$ cat src/rtl/bcd_scan_counter.sv
// N-digit BCD up/down counter with load, wrap pulse and a multiplexed 7-segment scan driver.
// Optional leading-zero blanking is compiled in with `define BCD_SCAN_LZB_EN.
module bcd_scan_counter #(
  parameter int DIGITS   = 4,
  parameter int TICK_DIV = 1000000,
  parameter int SCAN_DIV = 1000
) (
  input  logic                  clk,
  input  logic                  rst_n,
  input  logic                  en,
  input  logic                  up,
  input  logic                  load,
  input  logic [4*DIGITS-1:0]   load_val,
  output logic [4*DIGITS-1:0]   count,
  output logic [6:0]            seg,
  output logic [DIGITS-1:0]     dig_sel,
  output logic                  wrap
);

  localparam int TW = (TICK_DIV > 1) ? $clog2(TICK_DIV) : 1;
  localparam int SW = (SCAN_DIV > 1) ? $clog2(SCAN_DIV) : 1;
  localparam int IW = (DIGITS > 1) ? $clog2(DIGITS) : 1;
  localparam logic [TW-1:0] TICK_LAST = TW'(TICK_DIV - 1);
  localparam logic [SW-1:0] SCAN_LAST = SW'(SCAN_DIV - 1);
  localparam logic [IW-1:0] IDX_LAST  = IW'(DIGITS - 1);

  logic [TW-1:0]         tick_cnt_q, tick_cnt_d;
  logic [SW-1:0]         scan_cnt_q, scan_cnt_d;
  logic [IW-1:0]         scan_idx_q, scan_idx_d;
  logic [4*DIGITS-1:0]   count_q, count_d;
  logic                  wrap_q, wrap_d;
  logic [6:0]            seg_q, seg_d;
  logic [DIGITS-1:0]     dig_sel_q, dig_sel_d;

  logic                  tick;
  logic                  carry;
  logic [3:0]            nib;
  logic [4*DIGITS-1:0]   stepped;
  logic [4*DIGITS-1:0]   clamped;
  logic [3:0]            scan_nib;
  logic                  blank;

  function automatic logic [6:0] decode(input logic [3:0] d);
    case (d)
      4'd0:    decode = 7'h3F;
      4'd1:    decode = 7'h06;
      4'd2:    decode = 7'h5B;
      4'd3:    decode = 7'h4F;
      4'd4:    decode = 7'h66;
      4'd5:    decode = 7'h6D;
      4'd6:    decode = 7'h7D;
      4'd7:    decode = 7'h07;
      4'd8:    decode = 7'h7F;
      4'd9:    decode = 7'h6F;
      default: decode = 7'h00;
    endcase
  endfunction

  // Ripple carry/borrow through the digits; a carry out of the top digit is the wrap.
  always_comb begin
    stepped = count_q;
    carry   = 1'b1;
    nib     = 4'd0;
    for (int i = 0; i < DIGITS; i++) begin
      nib = count_q[4*i +: 4];
      if (carry) begin
        if (up) begin
          if (nib == 4'd9) begin
            stepped[4*i +: 4] = 4'd0;
          end else begin
            stepped[4*i +: 4] = nib + 4'd1;
            carry = 1'b0;
          end
        end else begin
          if (nib == 4'd0) begin
            stepped[4*i +: 4] = 4'd9;
          end else begin
            stepped[4*i +: 4] = nib - 4'd1;
            carry = 1'b0;
          end
        end
      end
    end
  end

  always_comb begin
    clamped = '0;
    for (int i = 0; i < DIGITS; i++) begin
      clamped[4*i +: 4] = (load_val[4*i +: 4] > 4'd9) ? 4'd9 : load_val[4*i +: 4];
    end
  end

  assign tick = en && (tick_cnt_q == TICK_LAST);

  // Load wins over a coincident tick and also restarts the prescaler.
  always_comb begin
    count_d    = count_q;
    tick_cnt_d = tick_cnt_q;
    wrap_d     = 1'b0;
    if (load) begin
      count_d    = clamped;
      tick_cnt_d = '0;
    end else if (en) begin
      tick_cnt_d = tick ? '0 : tick_cnt_q + 1'b1;
      if (tick) begin
        count_d = stepped;
        wrap_d  = carry;
      end
    end
  end

  always_comb begin
    scan_cnt_d = scan_cnt_q + 1'b1;
    scan_idx_d = scan_idx_q;
    if (scan_cnt_q == SCAN_LAST) begin
      scan_cnt_d = '0;
      scan_idx_d = (scan_idx_q == IDX_LAST) ? '0 : scan_idx_q + 1'b1;
    end
  end

  always_comb begin
    scan_nib = 4'd0;
    for (int i = 0; i < DIGITS; i++) begin
      if (scan_idx_q == IW'(i)) scan_nib = count_q[4*i +: 4];
    end
    blank = 1'b0;
`ifdef BCD_SCAN_LZB_EN
    blank = (scan_idx_q != '0);
    for (int i = 0; i < DIGITS; i++) begin
      if ((IW'(i) >= scan_idx_q) && (count_q[4*i +: 4] != 4'd0)) blank = 1'b0;
    end
`endif
    seg_d     = blank ? 7'h00 : decode(scan_nib);
    dig_sel_d = DIGITS'(1) << scan_idx_q;
  end

  always_ff @(posedge clk or negedge rst_n) begin
    if (!rst_n) begin
      tick_cnt_q <= '0;
      scan_cnt_q <= '0;
      scan_idx_q <= '0;
      count_q    <= '0;
      wrap_q     <= 1'b0;
      seg_q      <= 7'h00;
      dig_sel_q  <= '0;
    end else begin
      tick_cnt_q <= tick_cnt_d;
      scan_cnt_q <= scan_cnt_d;
      scan_idx_q <= scan_idx_d;
      count_q    <= count_d;
      wrap_q     <= wrap_d;
      seg_q      <= seg_d;
      dig_sel_q  <= dig_sel_d;
    end
  end

  assign count   = count_q;
  assign wrap    = wrap_q;
  assign seg     = seg_q;
  assign dig_sel = dig_sel_q;

endmodule

$ cat config.mk
export PLATFORM = asap7
export DESIGN_NAME = bcd_scan_counter
export DESIGN_NICKNAME = d
export VERILOG_FILES = /design/src/rtl/bcd_scan_counter.sv
export SDC_FILE = /design/constraint.sdc
export NUM_CORES = 1
export LEC_CHECK = 0
export BUFFER_PORTS_ARGS = -buffer_cell BUFx2_ASAP7_75t_R
export CAP_MARGIN = 20
export CORE_MARGIN = 1
export CORE_UTILIZATION = 64
export CORNER = TC
export DETAILED_ROUTE_END_ITERATION = 12
export PLACE_DENSITY = 0.87
export RECOVER_POWER = 50
export SYNTH_ARGS = -nofsm -noshare
export SYNTH_HDL_FRONTEND = slang
export SYNTH_SLANG_ARGS = --single-unit
$ cat constraint.sdc
# times in ps, capacitances in fF
create_clock -name clk -period 671 [get_ports clk]
set_clock_uncertainty 5 [all_clocks]
set_input_delay 67.1 -clock clk [delete_from_list [all_inputs] [get_ports clk]]
set_output_delay 67.1 -clock clk [all_outputs]
set_load 1 [all_outputs]
$ cat asap7_excerpts/config.mk
# From asap7/config.mk (excerpt)
# The design's config.mk overrides what is set with ?=.
export DONT_USE_CELLS          = *x1p*_ASAP7* *xp*_ASAP7*
export DONT_USE_CELLS          += SDF* ICG*
export MIN_ROUTING_LAYER       ?= M2
export MIN_CLK_ROUTING_LAYER   ?= M4
export MAX_ROUTING_LAYER       ?= M7
$ cat asap7_excerpts/tech.lef
# From asap7/lef/asap7_tech_1x_201209.lef (excerpt)
LAYER M1
  TYPE ROUTING ;
  DIRECTION VERTICAL ;
  PITCH 0.036 ;
  WIDTH 0.018 ;
END M1
LAYER M2
  TYPE ROUTING ;
  DIRECTION HORIZONTAL ;
  WIDTH 0.018 ;
  PITCH 0.045 0.036 ;
END M2
LAYER M3
  TYPE ROUTING ;
  DIRECTION VERTICAL ;
  PITCH 0.036 ;
  WIDTH 0.018 ;
END M3
LAYER M4
  TYPE ROUTING ;
  DIRECTION HORIZONTAL ;
  PITCH 0.048 ;
  WIDTH 0.024 ;
END M4
LAYER M5
  TYPE ROUTING ;
  DIRECTION VERTICAL ;
  PITCH 0.048 ;
  WIDTH 0.024 ;
END M5
LAYER M6
  TYPE ROUTING ;
  DIRECTION HORIZONTAL ;
  PITCH 0.064 ;
  WIDTH 0.032 ;
END M6
LAYER M7
  TYPE ROUTING ;
  DIRECTION VERTICAL ;
  PITCH 0.064 ;
  WIDTH 0.032 ;
  TYPE ROUTING ;
  DIRECTION VERTICAL ;
END M7
# From asap7/lef/asap7sc7p5t_28_R_1x_220121a.lef (excerpt)
SITE asap7sc7p5t
  CLASS CORE ;
  SIZE 0.054 BY 0.270 ;
END asap7sc7p5t
$ cat asap7_excerpts/setRC.tcl
# From asap7/setRC.tcl (excerpt)
# kohm/um and fF/um, for estimates until the routed wires are extracted.
set_layer_rc -layer M2 -resistance 4.62311E-02 -capacitance 1.84542E-01
set_layer_rc -layer M3 -resistance 3.63251E-02 -capacitance 1.53955E-01
set_layer_rc -layer M4 -resistance 2.03083E-02 -capacitance 1.89434E-01
set_layer_rc -layer M5 -resistance 1.93005E-02 -capacitance 1.71593E-01
set_layer_rc -layer M6 -resistance 1.18619E-02 -capacitance 1.76146E-01
set_layer_rc -layer M7 -resistance 1.25311E-02 -capacitance 1.47030E-01
set_wire_rc -signal -resistance 3.23151E-02 -capacitance 1.73323E-01
set_wire_rc -clock -resistance 5.13971E-02 -capacitance 1.44549E-01
$ cat asap7_excerpts/cells.lib
/* An excerpt, not the whole library; the values are those that the flow read. It holds, for a
   selection of cell families, the type with the most total area after synthesis (run 1). It also
   covers part of the worst setup path after synthesis (run 1). Some of that path's arcs have their
   delay table, with only the index points near the path's slews and loads. The other tables are
   samples, cut to their first index points. All files have the units and conditions of the first.
   Everything else is left out. */
/* asap7/lib/NLDM/asap7sc7p5t_INVBUF_RVT_TT_nldm_220122.lib.gz */
library (asap7sc7p5t_INVBUF_RVT_TT_nldm_211120) {
  delay_model : table_lookup;
  capacitive_load_unit (1,ff);
  leakage_power_unit : "1pW";
  time_unit : "1ps";
  voltage_unit : "1V";
  nom_temperature : 25;
  nom_voltage : 0.7;
  operating_conditions (PVT_0P7V_25C) {
    process : 1;
    temperature : 25;
    voltage : 0.7;
  }
  lu_table_template (delay_template_7x7_x1) {
    variable_1 : input_net_transition;
    variable_2 : total_output_net_capacitance;
  }
  cell (BUFx6f_ASAP7_75t_R) {
    area : 0.1458;
    pin (Y) {
      direction : output;
      function : "A";
      max_capacitance : 184.32;
      timing () {
        related_pin : "A";
        timing_sense : positive_unate;
        timing_type : combinational;
        cell_fall (delay_template_7x7_x1) {
          index_1 ("20, 40");
          index_2 ("2.88, 5.76, 11.52");
          values ( \
            "21.2604, 23.4789, 27.2467", \
            "27.2737, 29.6023, 33.501" \
          );
        }
      }
    }
    pin (A) {
      direction : input;
      capacitance : 1.20287;
    }
  }
}
/* asap7/lib/NLDM/asap7sc7p5t_OA_RVT_TT_nldm_211120.lib.gz */
library (asap7sc7p5t_OA_RVT_TT_nldm_211120) {
  lu_table_template (delay_template_7x7_x1) {
    variable_1 : input_net_transition;
    variable_2 : total_output_net_capacitance;
  }
  cell (OA31x2_ASAP7_75t_R) {
    area : 0.2187;
    pin (Y) {
      direction : output;
      function : "(A1 * B1) + (A2 * B1) + (A3 * B1)";
      max_capacitance : 92.16;
      timing () {
        related_pin : "A2";
        timing_sense : positive_unate;
        timing_type : combinational;
        cell_fall (delay_template_7x7_x1) {
          index_1 ("5, 10, 20");
          index_2 ("5.76, 11.52");
          values ( \
            "33.2223, 43.3757", \
            "34.4989, 44.6473", \
            "36.9496, 47.092" \
          );
        }
      }
    }
    pin (A1) {
      direction : input;
      capacitance : 0.881756;
    }
    pin (A2) {
      direction : input;
      capacitance : 0.886317;
    }
    pin (A3) {
      direction : input;
      capacitance : 1.06364;
    }
    pin (B1) {
      direction : input;
      capacitance : 0.5018;
    }
  }
}
/* asap7/lib/NLDM/asap7sc7p5t_SEQ_RVT_TT_nldm_220123.lib */
library (asap7sc7p5t_SEQ_RVT_TT_nldm_220123) {
  lu_table_template (delay_template_7x7) {
    variable_1 : input_net_transition;
    variable_2 : total_output_net_capacitance;
  }
  power_lut_template (passive_power_template_7x1) {
    variable_1 : input_transition_time;
  }
  cell (DFFASRHQNx1_ASAP7_75t_R) {
    area : 0.37908;
    leakage_power () {
      value : 288.555;
    }
    pin (QN) {
      direction : output;
      function : "IQN";
      max_capacitance : 46.08;
      timing () {
        related_pin : "CLK";
        timing_sense : non_unate;
        timing_type : rising_edge;
        cell_fall (delay_template_7x7) {
          index_1 ("5, 10, 20");
          index_2 ("1.44, 2.88, 5.76");
          values ( \
            "58.133, 67.2161, 80.6453", \
            "59.8579, 68.9454, 82.3745", \
            "63.2169, 72.3062, 85.7377" \
          );
        }
      }
    }
    pin (CLK) {
      direction : input;
      capacitance : 0.462899;
      internal_power () {
        when : "(!D * !RESETN * !SETN * !QN)";
        rise_power (passive_power_template_7x1) {
          index_1 ("5, 10");
          values ( \
            "0.267014, 0.264108" \
          );
        }
      }
    }
    pin (D) {
      direction : input;
      capacitance : 0.561679;
    }
    pin (RESETN) {
      direction : input;
      capacitance : 0.73979;
    }
    pin (SETN) {
      direction : input;
      capacitance : 1.07945;
    }
    ff (IQN,IQNN) {
      clear : "!SETN";
      clocked_on : "CLK";
      next_state : "!D";
      preset : "!RESETN";
    }
  }
}
/* asap7/lib/NLDM/asap7sc7p5t_SIMPLE_RVT_TT_nldm_211120.lib.gz */
library (asap7sc7p5t_SIMPLE_RVT_TT_nldm_211120) {
  lu_table_template (delay_template_7x7_x1) {
    variable_1 : input_net_transition;
    variable_2 : total_output_net_capacitance;
  }
  power_lut_template (power_template_7x7_x1) {
    variable_1 : input_transition_time;
    variable_2 : total_output_net_capacitance;
  }
  cell (AND3x1_ASAP7_75t_R) {
    area : 0.08748;
    leakage_power () {
      value : 100.76;
    }
    pin (Y) {
      direction : output;
      function : "(A * B * C)";
      max_capacitance : 46.08;
      internal_power () {
        related_pin : "C";
        rise_power (power_template_7x7_x1) {
          index_1 ("5, 10");
          index_2 ("0.72, 1.44");
          values ( \
            "0.0961498, 0.100344", \
            "0.092988, 0.09699" \
          );
        }
      }
    }
    pin (A) {
      direction : input;
      capacitance : 0.589755;
    }
    pin (B) {
      direction : input;
      capacitance : 0.553015;
    }
    pin (C) {
      direction : input;
      capacitance : 0.55229;
    }
  }
  cell (NAND2x1_ASAP7_75t_R) {
    area : 0.08748;
    pin (Y) {
      direction : output;
      function : "(!A) + (!B)";
      max_capacitance : 46.08;
      timing () {
        related_pin : "B";
        timing_sense : negative_unate;
        timing_type : combinational;
        cell_rise (delay_template_7x7_x1) {
          index_1 ("10, 20");
          index_2 ("0.72, 1.44, 2.88");
          values ( \
            "10.162, 13.1686, 19.0423", \
            "13.3084, 16.7799, 22.6515" \
          );
        }
      }
    }
    pin (A) {
      direction : input;
      capacitance : 0.990183;
    }
    pin (B) {
      direction : input;
      capacitance : 0.990331;
    }
  }
  cell (OR4x1_ASAP7_75t_R) {
    area : 0.10206;
    pin (Y) {
      direction : output;
      function : "(A) + (B) + (C) + (D)";
      max_capacitance : 46.08;
      timing () {
        related_pin : "A";
        timing_sense : positive_unate;
        timing_type : combinational;
        cell_fall (delay_template_7x7_x1) {
          index_1 ("20, 40, 80");
          index_2 ("0.72, 1.44, 2.88");
          values ( \
            "34.8746, 38.9533, 45.5377", \
            "40.6072, 44.657, 51.1899", \
            "49.3428, 53.5045, 60.4767" \
          );
        }
      }
    }
    pin (A) {
      direction : input;
      capacitance : 0.596175;
    }
    pin (B) {
      direction : input;
      capacitance : 0.551855;
    }
    pin (C) {
      direction : input;
      capacitance : 0.547777;
    }
    pin (D) {
      direction : input;
      capacitance : 0.567232;
    }
  }
  cell (XNOR2x2_ASAP7_75t_R) {
    area : 0.16038;
    leakage_power () {
      value : 236.537;
    }
    pin (Y) {
      direction : output;
      function : "(A * B) + (!A * !B)";
      max_capacitance : 92.16;
    }
    pin (A) {
      direction : input;
      capacitance : 0.972655;
    }
    pin (B) {
      direction : input;
      capacitance : 0.940348;
    }
  }
}
# Word level (Yosys, flattened, before mapping)
# Memories as Yosys holds them, arrays and structs flattened. A register that Yosys moved wholly into a read port is not among the register bits.
# Cells that the tools add are included.
# Widths: inputs -> output; s select.
# classes
addsub,11
magnitude_cmp,4
eq_ne,9
shift,1
muxes,49
reduce_logical,16
# op_table
operator,n
$mux 4,23
$mux 20,3
$mux 16,3
$add 20x1->20 const B,1
$eq 20x20->1 const B,1
$mux 1,18
$add 4x1->4 const B,4
$eq 4x4->1 const B,4
$gt 4x4->1 const B,4
$logic_not 4->1,4
$sub 4x1->4 const B,4
$add 10x1->10 const B,1
$eq 10x10->1 const B,1
$mux 10,1
$reduce_bool 2->1,5
$reduce_and 3->1,3
$eq 2x2->1 const B,2
$shl 1x2->4 const A,1
$add 2x1->2 const B,1
$eq 2x1->1 const B,1
$logic_not 2->1,1
$mux 2,1
$reduce_and 2->1,1
$logic_and 1x1->1,1
$logic_not 1->1,1
# totals
register_bits,53
mem_bits_ro,112
out_inout_bits,28
mem_count,1
# memory_table
name,depth,width,rd,rd_ports_with_merged_regs,wr,line_no,source
(no name shown),16,7,1,1,0,44,case (d)

# Logic depth before layout (Yosys ltp)
# Gate-level depths: netlist (run 1).
# depth
ltp_word,9
mapped_depth,8
depth_no_buf,6

# Least setup slack after synthesis (run 1)
# No wires, ideal clock.
# synth_path
path_kind,reg2reg
start,register tick_cnt_q[2]
end,"register count_q[11], in the netlist count[11]"
setup_ps,22.3
t_arrival_ps,310.3
required_ps,643.7
path_slack_ps,333.4
stages_incl_launch_ff,8
n_path_buf,1
period_less_slack_ps,337.6
cell_sequence,DFFASRHQNx1 > OR4x2 > OR3x1 > OR4x1 > BUFx6f > OA31x2 > OR4x1 > NAND2x1
# synth_between
elab_chain_len,4
# synth_lines
item,line_no,source
from (decl),27,"logic [TW-1:0] tick_cnt_q, tick_cnt_d;"
from (signal assigned),147,tick_cnt_q <= tick_cnt_d;
$eq 20x20->1,93,assign tick = en && (tick_cnt_q == TICK_LAST);
$logic_and 1x1->1,93,
$reduce_bool 2->1 (no line),--,
$reduce_and 3->1 (no line),--,
to (signal assigned),150,count_q <= count_d;
to (decl),30,"logic [4*DIGITS-1:0] count_q, count_d;"
# Every way passes these cells.
# A chain may end at the register's enable or synchronous reset.

# Final worst setup path (run 1)
# layout_path
start,register tick_cnt_q[2]
end,"register count_q[6], in the netlist count[6]"
# The elaborated chain is that of the path after synthesis.

# Use of the excerpt's cells after synthesis (run 1)
# synth_cell_usage
cell_type,n,area_um2
DFFASRHQNx1,60,22.745
AND3x1,37,3.237
XNOR2x2,18,2.887
NAND2x1,27,2.362
OR4x1,11,1.123
BUFx6f,3,0.437
OA31x2,1,0.219
other types (33),282,26.229
all cells,439,59.239

# Slew, load and delay along the worst setup path after synthesis (run 1)
# No wires, ideal clock.
# synth_path_start
path_kind,reg2reg
launch_clock_arrival_ps,0.0
# synth_path_arcs
cell_type,arc,edge_in_out,input_transition_ps,load_cap_fF,cell_delay_ps
DFFASRHQNx1,CLK->QN,rise->fall,0.0,2.64,64.0
OR4x2,A->Y,fall->fall,36.5,4.02,55.9
OR3x1,C->Y,fall->fall,26.6,1.12,34.4
OR4x1,D->Y,fall->fall,15.5,1.71,44.0
BUFx6f,A->Y,fall->fall,21.0,7.62,25.0
OA31x2,A2->Y,fall->fall,13.5,6.40,36.5
OR4x1,A->Y,fall->fall,29.6,0.99,39.1
NAND2x1,B->Y,fall->rise,16.1,0.56,11.4
# synth_capture
t_arrival_ps,310.3
required_ps,643.7
path_slack_ps,333.4

==> results.json, run 1 <==
{
  "status": "complete, no violations",
  "min-delay-path-class": "in -> reg",
  "path_max_fanout": 11,
  "rows": 35,
  "insertedDiodeCount": 0,
  "hold_buffers": 0,
  "wl_per_cell_um": 1.77,
  "irDropWorstVdd_uv": 1300,
  "wl_m4_um": 129,
  "core_sq_um": 90.3,
  "setup_violations": 0,
  "critPathKind": "reg -> reg",
  "worstSetupEndpointType": "register",
  "grt_setup_unrepaired": "no",
  "ios": 49,
  "cts_made_buffers": 9,
  "grt_pass1_wl_um": 1780,
  "powerDensity_nw_per_um2": 3220,
  "yosysSeqAreaShare": 0.384,
  "clk_latency_ps": 67,
  "drive_above_1_share": 0.327,
  "routed-wl-m3_um": 544,
  "grt_use_m4": 0.0263,
  "grt_max_degree": 61,
  "drv_cap": 0,
  "wl_m2_um": 357,
  "clock_path_buffers": 2,
  "ys_types": 40,
  "critPathArrivalTime_ps": 439,
  "nets": 551,
  "fin_crit_ps": 385,
  "cts_resized": 0,
  "grt_busiest_layer": "M2",
  "vias": 4348,
  "crit_chain": "OR4x2, OR3x1, OR4x1, OR2x4, OR4x1, AO32x1",
  "syn_area_sq_um": 59.2,
  "required_ps": 725,
  "first_global_vias": 3996,
  "start_kind": "register",
  "cpMostUsedCell": "OR4x1",
  "hold_viol": 0,
  "max_freq_mhz": 2600,
  "grt_usage": 0.0996,
  "cts_root_buffer": "BUFx2",
  "tightest_slew_ps": 288,
  "viasPerCell": 7.19,
  "postLayoutCoreUtil": 0.737,
  "crit_slowest_cell": "DFFASRHQNx1",
  "fillCellCount": 447,
  "die_h_um": 11.6,
  "setup_tns_ps": 0,
  "drc": 0,
  "finalCritPeriodShare": 0.573,
  "dp_hpwl_um": 789,
  "cts_tree": "done",
  "area.growth.synth_to_final_pct": 12.4,
  "die_w_um": 11.6,
  "post_cts.repair.setup_buffers": 0,
  "multiInputGateArea_sq_um": 31.7,
  "firstDrtPassIters": 4,
  "p_leak_uw": 0.0466,
  "cp_num_buf_inv": 0,
  "max_stage_delay_ps": 77,
  "gp_congestion": 0.576,
  "drv_slew": 0,
  "io_buffers": 48,
  "grt.overflow.total": 0,
  "yosysWarningCount": 1,
  "grtUsagem3": 0.208,
  "start_util": 0.656,
  "slew_headroom": 0.0989,
  "cts.sinks": 60,
  "synth_area_per_cell_sq_um": 0.135,
  "ant_nets": 0,
  "grt.m2_usage": 0.223,
  "clkTransAtPathRegs_ps": 37,
  "drt_iter0_markers": 106,
  "critPathTopFamily": "simple AND/OR/NAND/NOR gates",
  "regArea_sq_um": 22.7,
  "die_area_sq_um": 135,
  "whs_ps": 10.4,
  "syn_inst": 439,
  "h-tree-depth": 3,
  "drt-total-wl_um": 1070,
  "ys_ff_latch": 60
}
==> final timing paths <==
check	cells after the start	slack, ps	start	end
setup / recovery	6	286	tick_cnt_q[2]	count[6]
min in group asynchronous	2	49	rst_n	count[13]
hold / removal	2	10	load_val[5]	count[5]
setup reg to reg	6	286	tick_cnt_q[2]	count[6]
max in group asynchronous	2	536	rst_n	count[10]
hold reg to reg	0	55	scan_cnt_q[0]	scan_cnt_q[0]
==> placed cells by master (no fill, tap or decap), types with 7 or more instances in the layout <==
master,n
OA21x2,21
XOR2x2,9
OA211x2,20
OAI21x1,12
INVx1,49
XNOR2x2,18
TIEHIx1,60
AND2x2,22
OR3x1,27
NOR2x1,22
NAND2x1,27
DFFASRHQNx1,60
AO21x1,22
OR4x1,11
AND3x1,37
OR2x2,7
BUFx2,58
==> routing by layer <==
metal,part of all wire,up-vias
M3,0.51,337
M6,0,0
M2,0.33,2335
M4,0.12,47
M5,0.038,0
M1,-,1629
M7,0,-
==> synth_stat cells (all sizes together) <==
library cell | count | share of area
AOI211 | 3 | 0.0089
AND3 | 37 | 0.055
AO222 | 1 | 0.0030
OA21 | 21 | 0.036
OAI21 | 12 | 0.024
NOR2 | 22 | 0.032
AOI21 | 5 | 0.0098
NOR3 | 4 | 0.011
XOR2 | 9 | 0.024
INV | 51 | 0.039
OA31 | 1 | 0.0037
AND4 | 6 | 0.010
OR2 | 9 | 0.014
AO32 | 2 | 0.0039
OAI22 | 1 | 0.0025
NAND2 | 27 | 0.040
BUF | 28 | 0.042
OR5 | 3 | 0.0062
AO22 | 1 | 0.0022
TIEHI | 1 | 0.00074
AO21 | 22 | 0.032
OR3 | 27 | 0.040
OR4 | 16 | 0.029
AO221 | 4 | 0.0098
XNOR2 | 19 | 0.052
AND5 | 4 | 0.011
OA211 | 20 | 0.039
AOI22 | 1 | 0.0025
AND2 | 22 | 0.032
DFFASRHQN | 60 | 0.38
==> where the power goes <==
| group | internal [uW] | switching, uW |
|---|---|---|
| clock network | 24.5 | 44.4 |
| registers | 76.9 | 9.34 |
| logic | 29.7 | 29.5 |
| total | 131 | 83.2 |
==> per-stage QoR <==
step                      cell area, sq um  total power (uW)  cells  setup slack (ps)
after CTS                             66.6               215    605               289
after global placement                65.0               147    589               272
after detailed placement              65.0               148    589               269
after global routing                  66.6               222    605               283
after floorplan                       61.8               136    498               333
final                                 66.6               214    605               286
==> cell type report <==
| type | count | area share |
|---|---|---|
| flip-flops and latches | 60 | 0.342 |
| inverters | 51 | 0.0346 |
| tie cells | 60 | 0.0394 |
| multi-input cells | 299 | 0.476 |
| well taps | 70 | 0.0307 |
| clock inverters | 6 | 0.0114 |
| repair buffers | 49 | 0.0537 |
| clock buffers | 10 | 0.0129 |
==> state kept, by name, indices dropped and copies added (netlist names) <==
signal      cells
tick_cnt_q     20
count          16
scan_cnt_q     10
seg             7
dig_sel         4
scan_idx_q      2
wrap            1
==> cells by family after synthesis <==
kind of cell	after synthesis	synth area share
AO/OA/AOI/OAI	94	0.178
XOR/XNOR	28	0.0761
buffers and inverters	79	0.0807
other	1	0.000738
flip-flops	60	0.384
AND/OR/NAND/NOR	177	0.281
Note: power is estimated with default switching activity, not from simulation.
==> run 2: changes to the inputs <==
--- a/config.mk
+++ b/config.mk
@@ -8,10 +8,10 @@
 export BUFFER_PORTS_ARGS = -buffer_cell BUFx2_ASAP7_75t_R
 export CAP_MARGIN = 20
 export CORE_MARGIN = 1
-export CORE_UTILIZATION = 64
+export CORE_UTILIZATION = 54
 export CORNER = TC
 export DETAILED_ROUTE_END_ITERATION = 12
-export PLACE_DENSITY = 0.87
+export PLACE_DENSITY = 0.79
 export RECOVER_POWER = 50
 export SYNTH_ARGS = -nofsm -noshare
 export SYNTH_HDL_FRONTEND = slang
==> constraint.sdc (replaced) <==
# times in ps, capacitances in fF
create_clock -name clk -period 335 [get_ports clk]
set_clock_uncertainty 5 [all_clocks]
set_input_delay 33.5 -clock clk [delete_from_list [all_inputs] [get_ports clk]]
set_output_delay 33.5 -clock clk [all_outputs]
set_load 1 [all_outputs]
==> run 2 against run 1 <==
Net effect:
- die area rose by 15%
- clock power increased by 86%
- design area rose by 7.4%
- flip-flop and latch count unchanged
- sequential power grew 95%
- wire length rose by 10%
- global-route usage down 0.26 points
- highest routed layer unchanged
- utilization is 6.8 points lower
- non-clock buffer count increased by 62
- worst setup slack worse by 280 ps
==> results.json, run 2 (synthesis gave the netlist of run 1 again) <==
{
  "rr_endpoint": "tick_cnt_q[17]",
  "top_register": "tick_cnt_q",
  "layout_common_cells": "85 x BUFx2, 60 x DFFASRHQNx1, 60 x TIEHIx1, 49 x INVx1, 37 x AND3x1",
  "die_h_um": 12.5,
  "critPathKind": "reg -> reg",
  "rrSetupSlack_ps": 5,
  "drc": 0,
  "placed_cells": 628,
  "switchingPower_uw": 171,
  "core_sq_um": 107,
  "fillCellCount": 577,
  "grt.overflow.total": 0,
  "irDropWorstVdd_uv": 2870,
  "cts.sinks": 60,
  "final-instance-count-excl-fill": 673,
  "status": "complete, no violations",
  "cts_tree": "done",
  "grt_pass1_wl_um": 1950,
  "seqPwrFrac": 0.389,
  "setup_ws_ps": 4.99,
  "clk_latency_ps": 65,
  "clkTransAtPathRegs_ps": 35,
  "min-delay-path-class": "in -> reg",
  "insertedDiodeCount": 0,
  "finalCritPeriodShare": 0.985,
  "largest_reg_flops": 20,
  "rows": 38,
  "switching_share": 0.397,
  "p_comb_frac": 0.314,
  "p_clk_frac": 0.297,
  "grt_max_degree": 61,
  "viasPerCell": 6.81,
  "grt_usage": 0.0970,
  "ios": 49,
  "slew_headroom": 0.134,
  "dp_hpwl_um": 874,
  "setup_tns_ps": 0,
  "max_freq_mhz": 3030,
  "drt-total-wl_um": 1180,
  "first_global_vias": 4323,
  "die_area_sq_um": 156,
  "final_common_cell": "BUFx2",
  "path_max_fanout": 7,
  "start_util": 0.554,
  "whs_endpoint": "tick_cnt_q[5]",
  "worstSetupEndpointType": "register",
  "cts_made_buffers": 9,
  "critPathArrivalTime_ps": 387,
  "place_worst_setup_slack_ps": 6.68,
  "clock_path_buffers": 2,
  "area.growth.synth_to_final_pct": 20.7,
  "postLayoutCoreUtil": 0.669,
  "regArea_sq_um": 22.7,
  "p_leak_uw": 0.0544,
  "gp_congestion": 0.586,
  "drt_iter0_markers": 126,
  "powerDensity_nw_per_um2": 6030,
  "r2r_start": "tick_cnt_q[2]",
  "whs_path_depth": 4,
  "ant_nets": 0,
  "h-tree-depth": 3,
  "setup_violations": 0,
  "firstDrtPassIters": 4,
  "tightest_slew_ps": 277,
  "fin_crit_ps": 330,
  "nets": 613,
  "start_kind": "register",
  "vias": 4583,
  "die_w_um": 12.5,
  "multiInputGateArea_sq_um": 31.7,
  "drv_slew": 0,
  "hold_viol": 0,
  "drv_cap": 0,
  "wl_per_cell_um": 1.76,
  "cts_root_buffer": "BUFx2",
  "worstHoldStart": "load",
  "p_int_uw": 260,
  "rr_worst_depth": 7,
  "required_ps": 392,
  "drive_above_1_share": 0.399,
  "io_buffers": 48
}
run 2: worst max path at each step:
stage | start | end | slack (ps)
floorplan | tick_cnt_q[2] | count[11] | -0.5
global placement | tick_cnt_q[2] | count[11] | 13
detailed placement | tick_cnt_q[2] | tick_cnt_q[17] | 7
CTS | tick_cnt_q[2] | tick_cnt_q[17] | 2
global route | tick_cnt_q[2] | count[8] | -2
finish | tick_cnt_q[2] | tick_cnt_q[17] | 5
run 2: final cells by class:
type	count	share of cell area
Clock buffer	9	0.00917
Clock inverter	7	0.00877
Sequential cell	60	0.318
Tie cell	60	0.0367
Multi-Input combinational cell	299	0.443
Tap cell	76	0.0310
Inverter	51	0.0322
Timing Repair Buffer	111	0.121
run 2: worst max-delay path, cell delays in order (launching register included):
cell and delay (ps):
DFFASRHQNx1 67, OR4x2 54, OR3x1 35, OR4x2 54, BUFx3 30, AND2x2 29
AND5x1 29, AO21x1 22
run 2: timing repair:
| action | 4_1_cts | 5_1_grt |
|---|---|---|
| resized for setup | 0 | 1 |
| hold buffers | 21 | 3 |
| hold endpoints to repair | 15 | 2 |
| setup buffers | 0 | 5 |
| endpoints found under the setup margin | 0 | 5 |
run 2: layer usage:
layer	global-route usage	vias up	wire [um]
M1	-	1754	-
M2	0.215	2448	394
M3	0.201	322	599
M4	0.0194	59	135
M5	0.0395	0	54
M6	0	0	0
M7	0	-	0
run 2: per-stage QoR:
| step | total power, uW | hold WS, ps | cell area, sq um |
|---|---|---|---|
| 4_1_cts | 432 | 0.931 | 70.9 |
| 6_report | 431 | 5.67 | 71.5 |
| 5_1_grt | 447 | 2.15 | 71.5 |
| 2_1_floorplan | 272 | 7.34 | 61.8 |
| 3_3_place_gp | 301 | 53.1 | 68.1 |
| 3_5_place_dp | 303 | 53.6 | 68.1 |
run 2: power groups by stage:
stage	Sequential [uW]	Combinational, uW	Clock (uW)
floorplan	164	108	0
global placement	172	128	0
detailed placement	173	130	0
CTS	168	135	130
global route	169	142	136
finish	168	135	128
==> run 3: changes to the inputs <==
--- a/config.mk
+++ b/config.mk
@@ -11,8 +11,11 @@
 export CORE_UTILIZATION = 54
 export CORNER = TC
 export DETAILED_ROUTE_END_ITERATION = 12
+export GPL_TIMING_DRIVEN = 0
 export PLACE_DENSITY = 0.79
 export RECOVER_POWER = 50
+export SLEW_MARGIN = 10
 export SYNTH_ARGS = -nofsm -noshare
 export SYNTH_HDL_FRONTEND = slang
 export SYNTH_SLANG_ARGS = --single-unit
+export TNS_END_PERCENT = 50
==> run 3 against run 2 <==
Net effect:
- wire length grew 2.5%
- total power rose by 3.1%
- worst hold slack lost 0.63 ps
- critical path type unchanged
- largest cell class unchanged
==> results.json, run 3 (synthesis gave the netlist of run 1 again) <==
{
  "hold_viol": 0,
  "rows": 38,
  "grt_setup_unrepaired": "yes",
  "clkTransAtPathRegs_ps": 32,
  "vias": 4665,
  "switchingPower_uw": 157,
  "status": "complete, no violations",
  "p_int_uw": 288,
  "firstDrtPassIters": 4,
  "fin_crit_ps": 331,
  "largest_reg_flops": 20,
  "layout_common_cells": "103 x BUFx2, 60 x DFFASRHQNx1, 60 x TIEHIx1, 49 x INVx1, 37 x AND3x1",
  "max_freq_mhz": 3020,
  "rrSetupSlack_ps": 4,
  "top_register": "tick_cnt_q",
  "die_area_sq_um": 156,
  "drt_iter0_markers": 140,
  "cts_root_buffer": "BUFx2",
  "placed_cells": 621,
  "drv_slew": 0,
  "grt_pass1_wl_um": 1930,
  "worstHoldStart": "load_val[0]",
  "wl_per_cell_um": 1.78,
  "start_util": 0.554,
  "ant_nets": 0,
  "clk_latency_ps": 64,
  "die_w_um": 12.5,
  "dp_hpwl_um": 854,
  "whs_path_depth": 3,
  "final-instance-count-excl-fill": 679,
  "rr_endpoint": "count[8]",
  "core_sq_um": 107,
  "postLayoutCoreUtil": 0.677,
  "required_ps": 374,
  "first_global_vias": 4212,
  "critPathArrivalTime_ps": 370,
  "die_h_um": 12.5,
  "drt-total-wl_um": 1210,
  "switching_share": 0.353,
  "rr_worst_depth": 8,
  "p_clk_frac": 0.310,
  "whs_endpoint": "count[0]",
  "tightest_slew_ps": 102,
  "drv_cap": 0,
  "area.growth.synth_to_final_pct": 22.2,
  "drc": 0,
  "grt_usage": 0.0967,
  "critPathKind": "reg -> reg",
  "worstSetupEndpointType": "register",
  "setup_violations": 0,
  "seqPwrFrac": 0.360,
  "viasPerCell": 6.87,
  "io_buffers": 47,
  "r2r_start": "tick_cnt_q[2]",
  "gp_congestion": 0.571,
  "insertedDiodeCount": 0,
  "nets": 621,
  "powerDensity_nw_per_um2": 6140,
  "drive_above_1_share": 0.406,
  "ios": 49,
  "h-tree-depth": 3,
  "p_leak_uw": 0.0557,
  "path_max_fanout": 5,
  "grt_max_degree": 61,
  "cts.sinks": 60,
  "final_common_cell": "BUFx2",
  "slew_headroom": 0.682,
  "p_comb_frac": 0.330,
  "cts_tree": "done",
  "grt.overflow.total": 0,
  "start_kind": "register",
  "finalCritPeriodShare": 0.988,
  "setup_tns_ps": 0,
  "irDropWorstVdd_uv": 3330,
  "clock_path_buffers": 2,
  "min-delay-path-class": "in -> reg",
  "cts_made_buffers": 9
}
==> run 3: per-layer routing <==
| metal | vias up | share of wire | wire length, um | track usage |
|---|---|---|---|---|
| M1 | 1767 | - | - | - |
| M2 | 2582 | 0.35 | 430 | 0.214 |
| M3 | 276 | 0.51 | 624 | 0.205 |
| M4 | 40 | 0.10 | 124 | 0.0277 |
| M5 | 0 | 0.026 | 32 | 0.0246 |
| M6 | 0 | 0 | 0 | 0 |
| M7 | - | 0 | 0 | 0 |
==> run 3: layout make-up <==
cell class	instances	area (sq um)
buffer	28	2.48
clock buffer	13	1.28
clock inverter	1	0.0729
fill	534	34.5
inverter	51	2.30
multi-input combinational	299	31.7
sequential	60	22.7
tap	76	2.22
tie	60	2.62
timing repair buffer	91	6.98
==> run 3: how the worst max path moves through the flow <==
stage               cells after the start   endpoint            from  slack, ps
global route                            9  count[10]  tick_cnt_q[16]         -3
finish                                  8   count[8]   tick_cnt_q[2]          4
CTS                                     7  count[12]  tick_cnt_q[17]        0.2
floorplan                               7  count[11]   tick_cnt_q[2]       -0.5
global placement                        7  count[11]   tick_cnt_q[2]        -17
detailed placement                      7  count[11]   tick_cnt_q[2]        -19
==> run 3: per-stage QoR <==
stage	area (sq um)	hold WS, ps	total power [uW]	setup WS (ps)
finish	72.4	5.04	444	3.95
global route	72.4	0.504	460	-3.48
CTS	70.9	1.07	442	0.200
detailed placement	67.5	54.2	304	-18.7
global placement	67.5	53.4	302	-16.6
floorplan	61.8	7.34	272	-0.532
==> run 3: worst max-delay path, stage by stage (launching register included) <==
cell and delay (ps):
DFFASRHQNx1 66, OR4x2 57, OR3x1 37, OR4x1 41, BUFx6f 23, OA31x2 31
BUFx6f 23, NOR2x1 11, AO21x1 16
==> run 3: power by group through the flow <==
stage | registers, uW | clock network [uW] | logic, uW
2_1_floorplan | 164 | 0 | 108
3_3_place_gp | 165 | 0 | 137
3_5_place_dp | 165 | 0 | 139
4_1_cts | 160 | 139 | 142
5_1_grt | 160 | 146 | 154
6_report | 160 | 138 | 147
==> run 3: what timing repair did <==
| action | CTS | global route |
|---|---|---|
| setup buffers | 13 | 7 |
| pin swaps | 2 | 7 |
| endpoints found under the hold margin | 8 | 26 |
| resized for setup | 0 | 2 |
| hold buffers | 12 | 10 |
| endpoints found under the setup margin | 6 | 7 |
